**src/rtl/pooling_pkg.sv**
```systemverilog
// Shared types and address helpers for the 2x2 max-pooling window reader.
package pooling_pkg;

  typedef enum logic [2:0] {
    IDLE  = 3'd0,
    READ  = 3'd1,
    DRAIN = 3'd2,
    OUT   = 3'd3,
    DONE  = 3'd4
  } state_t;

  // Top-left element address of window w in a row-major tile of side tile_dim.
  function automatic int unsigned win_base(input int unsigned w, input int unsigned tile_dim);
    int unsigned half;
    half = tile_dim / 32'd2;
    return 32'd2 * (w / half) * tile_dim + 32'd2 * (w % half);
  endfunction

  // Offset of beat 0..3 inside a window: b, b+1, b+T, b+T+1.
  function automatic int unsigned beat_offset(input int unsigned beat, input int unsigned tile_dim);
    return (beat / 32'd2) * tile_dim + (beat % 32'd2);
  endfunction

endpackage

```
**src/rtl/pool_max2.sv**
```systemverilog
// Combinational two's-complement maximum of two elements.
module pool_max2 #(
  parameter int DATA_WIDTH = 16
) (
  input  logic [DATA_WIDTH-1:0] a_i,
  input  logic [DATA_WIDTH-1:0] b_i,
  output logic [DATA_WIDTH-1:0] max_o
);

  assign max_o = ($signed(b_i) > $signed(a_i)) ? b_i : a_i;

endmodule

```
**src/rtl/pool_window_reader.sv**
```systemverilog
// Walks a square tile in 2x2 windows, reads each window from a 1-cycle-latency
// register file and hands out the signed maximum over a valid/ready port.
module pool_window_reader
  import pooling_pkg::*;
#(
  parameter int DATA_WIDTH = 16,
  parameter int ADDR_WIDTH = 4,
  parameter int TILE_DIM   = 4
) (
  input  logic                  clk,
  input  logic                  rst,
  input  logic                  start,
  output logic                  busy,
  output logic                  done,
  output logic [ADDR_WIDTH-1:0] rd_addr,
  input  logic [DATA_WIDTH-1:0] rd_data,
  output logic                  res_valid,
  input  logic                  res_ready,
  output logic [DATA_WIDTH-1:0] res_data,
  output logic [ADDR_WIDTH-3:0] res_idx
);

  localparam int IDX_W   = ADDR_WIDTH - 2;
  localparam int NUM_WIN = (TILE_DIM / 2) * (TILE_DIM / 2);

  state_t                  state_q, state_d;
  logic [1:0]              beat_q, beat_d;
  logic [IDX_W-1:0]        win_q, win_d;
  logic [DATA_WIDTH-1:0]   acc_q, acc_d;
  logic [DATA_WIDTH-1:0]   max_s;
  logic                    last_win_s;

  pool_max2 #(.DATA_WIDTH(DATA_WIDTH)) u_max (
    .a_i   (acc_q),
    .b_i   (rd_data),
    .max_o (max_s)
  );

  assign last_win_s = (win_q == IDX_W'(NUM_WIN - 1));
  assign res_data   = acc_q;
  assign res_idx    = win_q;

  // State, beat, window and accumulator registers.
  always_ff @(posedge clk) begin
    if (rst) begin
      state_q <= IDLE;
      beat_q  <= 2'd0;
      win_q   <= '0;
      acc_q   <= '0;
    end else begin
      state_q <= state_d;
      beat_q  <= beat_d;
      win_q   <= win_d;
      acc_q   <= acc_d;
    end
  end

  // Next-state logic; rd_data lags the address by one cycle, so the
  // accumulator runs one beat behind the address sequence.
  always_comb begin
    state_d = state_q;
    beat_d  = beat_q;
    win_d   = win_q;
    acc_d   = acc_q;
    case (state_q)
      IDLE: begin
        if (start) begin
          state_d = READ;
          beat_d  = 2'd0;
        end else begin
          state_d = IDLE;
        end
      end
      READ: begin
        beat_d = beat_q + 2'd1;
        if (beat_q == 2'd1) begin
          acc_d = rd_data;
        end else if (beat_q != 2'd0) begin
          acc_d = max_s;
        end else begin
          acc_d = acc_q;
        end
        if (beat_q == 2'd3) begin
          state_d = DRAIN;
        end else begin
          state_d = READ;
        end
      end
      DRAIN: begin
        acc_d   = max_s;
        state_d = OUT;
      end
      OUT: begin
        if (res_ready) begin
          beat_d = 2'd0;
          if (last_win_s) begin
            state_d = DONE;
          end else begin
            state_d = READ;
            win_d   = win_q + IDX_W'(1);
          end
        end else begin
          state_d = OUT;
        end
      end
      DONE: begin
        win_d   = '0;
        state_d = IDLE;
      end
      default: begin
        state_d = IDLE;
      end
    endcase
  end

  // Output decode from the registered state.
  always_comb begin
    busy      = 1'b1;
    done      = 1'b0;
    res_valid = 1'b0;
    rd_addr   = '0;
    case (state_q)
      IDLE:  busy = 1'b0;
      READ:  rd_addr = ADDR_WIDTH'(win_base(32'(win_q), 32'(TILE_DIM))
                                  + beat_offset(32'(beat_q), 32'(TILE_DIM)));
      DRAIN: rd_addr = '0;
      OUT:   res_valid = 1'b1;
      DONE:  done = 1'b1;
      default: busy = 1'b0;
    endcase
  end

endmodule

```
**config.mk**
```make
export PLATFORM = ihp-sg13g2
export DESIGN_NAME = pool_window_reader
export DESIGN_NICKNAME = d
export VERILOG_FILES = /design/src/rtl/pooling_pkg.sv /design/src/rtl/pool_max2.sv /design/src/rtl/pool_window_reader.sv
export SDC_FILE = /design/constraint.sdc
export NUM_CORES = 1
export LEC_CHECK = 0
export BUFFER_PORTS_ARGS = -buffer_cell sg13g2_buf_2
export CAP_MARGIN = 0
export CELL_PAD_IN_SITES_DETAIL_PLACEMENT = 0
export CELL_PAD_IN_SITES_GLOBAL_PLACEMENT = 1
export CORE_MARGIN = 24
export CORE_UTILIZATION = 45
export CTS_CLUSTER_SIZE = 7
export DETAILED_ROUTE_END_ITERATION = 16
export GPL_TIMING_DRIVEN = 1
export PLACE_DENSITY = 0.95
export REMOVE_ABC_BUFFERS = 1
export SYNTH_ARGS = -nofsm -noshare
export SYNTH_HDL_FRONTEND = slang
export SYNTH_SLANG_ARGS = --single-unit
```
**constraint.sdc**
```tcl
create_clock -name clk -period 3.8 [get_ports clk]
set_clock_uncertainty 0.2 [all_clocks]
set_input_delay 0.19 -clock clk [delete_from_list [all_inputs] [get_ports clk]]
set_output_delay 0.19 -clock clk [all_outputs]
set_load 0.05 [all_outputs]
```
==> results of run 1 <==
## kinds of logic after synthesis
logic type	synth area share (%)
compound gates	8.652
buf+inv	6.366
mux	9.867
flops	39.53
simple gates	29.73
other cells	0.2546
xor+xnor	5.602
## registers in the layout (all words and copies together), names as in the netlist
register	count
beat_q	2
state_q	3
res_idx	2
res_data	16
## routing by layer
metal / track usage, % / part of all wire (%) / wire length (um) / vias to the layer above
Metal2: 11.09 / 52 / 2810 / 556
Metal3: 7.894 / 48 / 2567 / 2
Metal5: 0 / 0 / 0 / -
Metal4: 0 / 0.11 / 6 / 0
Metal1: - / - / - / 757
## cells in the mapped netlist, types with 3 or more instances
cell,number,area [um^2]
a21oi_1,5,45.36
a221oi_1,4,58.06
a22oi_1,4,43.39
and2_1,8,72.58
buf_1,4,29.03
dfrbpq_1,23,1127
inv_1,11,59.88
mux2_1,10,181.4
mux2_2,5,99.79
nand2_1,6,43.55
nand2b_1,14,127.0
nand4_1,4,43.55
nor2_1,13,94.35
nor2b_1,30,272.2
nor3_1,6,54.43
o21ai_1,11,99.79
xnor2_1,8,116.1
xor2_1,3,43.55
## stage by stage
| stage | total power, mW | instances | setup WS (ns) |
|---|---|---|---|
| after floorplan | 0.3890 | 199 | 1.831 |
| after global placement | 0.4126 | 250 | 1.730 |
| after detailed placement | 0.4134 | 250 | 1.675 |
| after CTS | 0.5137 | 256 | 1.662 |
| after global routing | 0.5317 | 256 | 1.531 |
| final | 0.5118 | 256 | 1.672 |
## tightest hold or removal path: cells and delay by family
kind | cells | cell delay (ns)
buf+inv | 2 | 0.11
compound gates | 1 | 0.06
## final cells by class
| cell class | count | area [um^2] |
|---|---|---|
| Sequential cell | 23 | 1127 |
| Multi-Input combinational cell | 142 | 1535 |
| Clock buffer | 5 | 72.58 |
| Fill cell | 354 | 2571 |
| Clock inverter | 1 | 5.443 |
| Tie cell | 23 | 166.9 |
| Timing Repair Buffer | 51 | 450.0 |
| Inverter | 11 | 59.88 |
## worst max-delay path by stage
stage,start,to,slack (ns),depth (start not counted)
after floorplan,res_data[12],res_data[10],1.83,6
final,state_q[0],res_data[7],1.67,8
after CTS,state_q[0],res_data[7],1.66,8
after detailed placement,state_q[0],res_data[7],1.67,8
after global routing,state_q[0],res_data[9],1.53,8
after global placement,state_q[0],res_data[10],1.73,8
## power by group
group	total, mW	switching [mW]	internal [mW]
registers	0.340	0.00489	0.335
clock network	0.103	0.0533	0.0493
logic	0.0688	0.0374	0.0313
total	0.512	0.0956	0.416
==> results.cfg, run 1 <==
[run_status]
outcome = finished clean

[clock_tree]
clk_pin_slew_ns = 0.04
cts_tree = built
postCtsHoldBufs = 0
clock_sinks = 23
ctsResizeCount = 0
clockBufferDepth = 2
htree_levels = 2
insertion_delay_ns = 0.19
root_buffer = buf_4
post-cts-setup-buffers = 0
numCtsBuffers = 5

[min_path]
hp-class = in -> reg
whs_endpoint = res_data[15]
min_path_cells = 3
hold_start = rd_data[15]

[sta]
worstMarginPinSlew_ns = 0.4801
whs_ns = 0.003853
setup_viol = 0
fmax_mhz = 469.9
drv_fanout = 0
finalCritPeriodShare_pct = 56.01
period_minus_slack_ns = 2.128
slew_headroom_pct = 80.85
rsz0062_at_grt = false
slew_violations = 0
tns_ns = 0
finalHoldViolCount = 0

[detailed_routing]
viasPerCell = 5.137
antenna_left = 0
drtIter0Drc = 39
vias = 1315
routed_wl_um = 5384
wl_per_cell_um = 21.03
drc = 0
drt_first_pass_iters = 4

[final_layout]
syn2layout_area_growth_pct = 19.86
nNetsFinal = 277
n_antenna_cell = 0
final_cell_mix = buf_2, nor2b_1, dfrbpq_1, tiehi, nand2b_1
drive_gt1_share_pct = 22.66
postLayoutCoreUtil_pct = 57.06
final_common_cell = buf_2
final_cell_area_um2 = 3417

[floorplan]
core_um2 = 5988
ios = 45
start_util_pct = 47.61
die_w_um = 127.6
dieArea_um2 = 16280
placementRows = 20
die_h_um = 127.6
tap_cells = 0

[synth]
syn_avg_cell_area_um2 = 15.49
synth.cell_area_um2 = 2850
ys_seq_area_share_pct = 39.53
synthFlopType = dfrbpq_1
ys_warn_count = 1
synth_cell_types = 28
synthCells = 184
synth-seq-cells = 23

[setup_path]
rr_endpoint = res_data[7]
critPathTopFamily = simple AND/OR/NAND/NOR gates
crit_required_ns = 3.68
regToRegSetupSlack_ns = 1.67
reg2reg_from = state_q[0]
path_common_cell = nor2b_2
critPathMaxStageDelay_ns = 0.38
cp-end-kind = flop
crit_fanout = 8
critPathBufInv = 1
slowest_stage = a22oi_1
critPathLaunchType = flop
worstRegToRegCells = 8
arrival_ns = 2.01
worstPathCellList = nor2b_2 -> nor2b_2 -> nand3b_1 -> nand2b_2 -> nor3_1 -> a22oi_1 -> buf_1 -> mux2_2
worst-setup-path-type = reg -> reg

[grt]
grt_overflow = 0
grt_usage_pct = 4.662
first_global_vias = 1371
grt_max_degree = 9
antenna_found_initial = 0
grt_pass1_wl_um = 8388

[power_and_ir_drop]
leakagePower_nw = 172.7
powerDensity_nw_per_um2 = 149.8
ir_drop_mv = 1.291

[placement]
placed_cell_area_um2 = 3339
place.gp.congestion = 0.5364
port_buffers = 44
dp_hpwl_um = 4519

[job]
max_cap_violations = 0
Note: power is estimated with default switching activity, not from simulation.
==> run 2, diff against run 1 <==
--- a/config.mk
+++ b/config.mk
@@ -10,11 +10,11 @@
 export CELL_PAD_IN_SITES_DETAIL_PLACEMENT = 0
 export CELL_PAD_IN_SITES_GLOBAL_PLACEMENT = 1
 export CORE_MARGIN = 24
-export CORE_UTILIZATION = 45
+export CORE_UTILIZATION = 42
 export CTS_CLUSTER_SIZE = 7
 export DETAILED_ROUTE_END_ITERATION = 16
 export GPL_TIMING_DRIVEN = 1
-export PLACE_DENSITY = 0.95
+export PLACE_DENSITY = 0.91
 export REMOVE_ABC_BUFFERS = 1
 export SYNTH_ARGS = -nofsm -noshare
 export SYNTH_HDL_FRONTEND = slang
==> constraint.sdc (replaced) <==
create_clock -name clk -period 2.25 [get_ports clk]
set_clock_uncertainty 0.2 [all_clocks]
set_input_delay 0.1125 -clock clk [delete_from_list [all_inputs] [get_ports clk]]
set_output_delay 0.1125 -clock clk [all_outputs]
set_load 0.05 [all_outputs]
==> run 2 against run 1 <==
Effect of this change: critical path depth is 1 higher; design area is 3.3% higher; combinational power is 80% higher; total power is 70% higher; flip-flop and latch count stayed put; clock-buffer cell count stayed put; worst hold slack better by 0.0033 ns; via count is 1.1% higher.
==> results.cfg, run 2 (synthesis gave the netlist of run 1 again) <==
[run_status]
outcome = finished clean

[placement]
port_buffers = 44
dp_cells = 250
dp_hpwl_um = 4590
place.gp.congestion = 0.5073

[grt]
grt_usage_pct = 4.550
metal4_usage_pct = 0
grtUsagemetal3_pct = 7.513
antenna_found_initial = 0
grt_pass1_wl_um = 8892
grt_use_metal2_pct = 11.09
first_global_vias = 1420
grt_overflow = 0
grt_max_degree = 9
busiest_layer = Metal2

[detailed_routing]
routed_wl_um = 5588
drt_first_pass_iters = 3
drtIter0Drc = 53
antenna_left = 0
drc = 0
wl_per_cell_um = 21.25
viasPerCell = 5.057
vias = 1330

[setup_path]
path_common_cell = nor3_1
crit_fanout = 8
crit_cells = 9
worst-setup-path-type = in -> reg
cp-end-kind = flop
worstRegToRegCells = 8
critPathTopFamily = buffers and inverters
critPathBufInv = 3
crit_required_ns = 2.12
critPathMaxStageDelay_ns = 0.36
arrival_ns = 1.67
critPathLaunchType = primary input
worstPathCellList = dlygate4sd3_1 -> buf_2 -> xnor2_1 -> nand4_1 -> nor3_1 -> nor3_1 -> a22oi_1 -> buf_1 -> mux2_2
slowest_stage = dlygate4sd3_1

[final_layout]
largest_reg_flops = 16
nNetsFinal = 284
postLayoutCoreUtil_pct = 54.19
final_cell_mix = buf_2, nor2b_1, dfrbpq_1, tiehi, nand2b_1
n_antenna_cell = 0
syn2layout_area_growth_pct = 23.87
drive_gt1_share_pct = 22.05
final_cells = 263
final_common_cell = buf_2

[job]
max_cap_violations = 0

[power_and_ir_drop]
leakagePower_nw = 194.9
ir_drop_mv = 5.089
powerDensity_nw_per_um2 = 246.5
power_mw = 0.8702

[sta]
rsz0062_at_grt = false
slew_violations = 0
finalCritPeriodShare_pct = 79.96
setup_viol = 0
finalHoldViolCount = 0
tns_ns = 0
slew_headroom_pct = 91.14
drv_fanout = 0
period_minus_slack_ns = 1.799
fmax_mhz = 555.9
worstMarginPinSlew_ns = 0.2221

[clock_tree]
cts_tree = built
root_buffer = buf_4
clock_sinks = 23
numCtsBuffers = 5
htree_levels = 2
clk_pin_slew_ns = 0.04
insertion_delay_ns = 0.19
clockBufferDepth = 2
ctsResizeCount = 0

[floorplan]
die_w_um = 130.4
die_h_um = 130.4
dieArea_um2 = 17000
placementRows = 21
tap_cells = 0
start_util_pct = 43.75
core_um2 = 6516
ios = 45

[min_path]
min_path_cells = 3
hp-class = in -> reg
## run 2: worst paths after layout
check,from,endpoint,slack (ns)
worst min register to register,res_idx[1],res_idx[1],0.15
worst max-delay path,rd_data[13],res_data[10],0.45
worst min-delay path,rst,res_data[8],0.007
worst max register to register,state_q[0],res_data[10],0.48
## run 2: cell type report
cell class / instances / area, um^2
clock buffer: 5 / 72.58
tie: 23 / 166.9
fill: 410 / 2985
sequential: 23 / 1127
inverter: 11 / 59.88
timing repair buffer: 58 / 564.3
clock inverter: 1 / 5.443
multi-input combinational: 142 / 1535
## run 2: per-layer routing
metal | share of wire [%] | wire, um
Metal3 | 45 | 2510
Metal2 | 54 | 3008
Metal4 | 1.2 | 68
Metal5 | 0 | 0
## run 2: where the power goes
group,total [mW],internal [mW],switching (mW)
clock,0.172,0.0833,0.0883
combinational,0.124,0.0591,0.0644
sequential,0.575,0.567,0.00843
total,0.870,0.709,0.161
## run 2: worst min-delay path: stages
cell and delay, ns:
buf_2 0.08, nor2b_1 0.04, mux2_2 0.12
## run 2: stage by stage
stage | worst slack [ns] | area, um^2 | hold WS, ns
2_1_floorplan | 0.2807 | 2889 | -0.03478
3_3_place_gp | 0.5288 | 3339 | 0.1314
3_5_place_dp | 0.4784 | 3339 | 0.1346
4_1_cts | 0.3950 | 3531 | 0.0008260
5_1_grt | 0.2837 | 3531 | 0.007861
6_report | 0.4510 | 3531 | 0.007179
## run 2: timing repair
| item | CTS | global route |
|---|---|---|
| endpoints found under the hold margin | 7 | 0 |
| setup buffers | 0 | 0 |
| hold buffers | 7 | 0 |
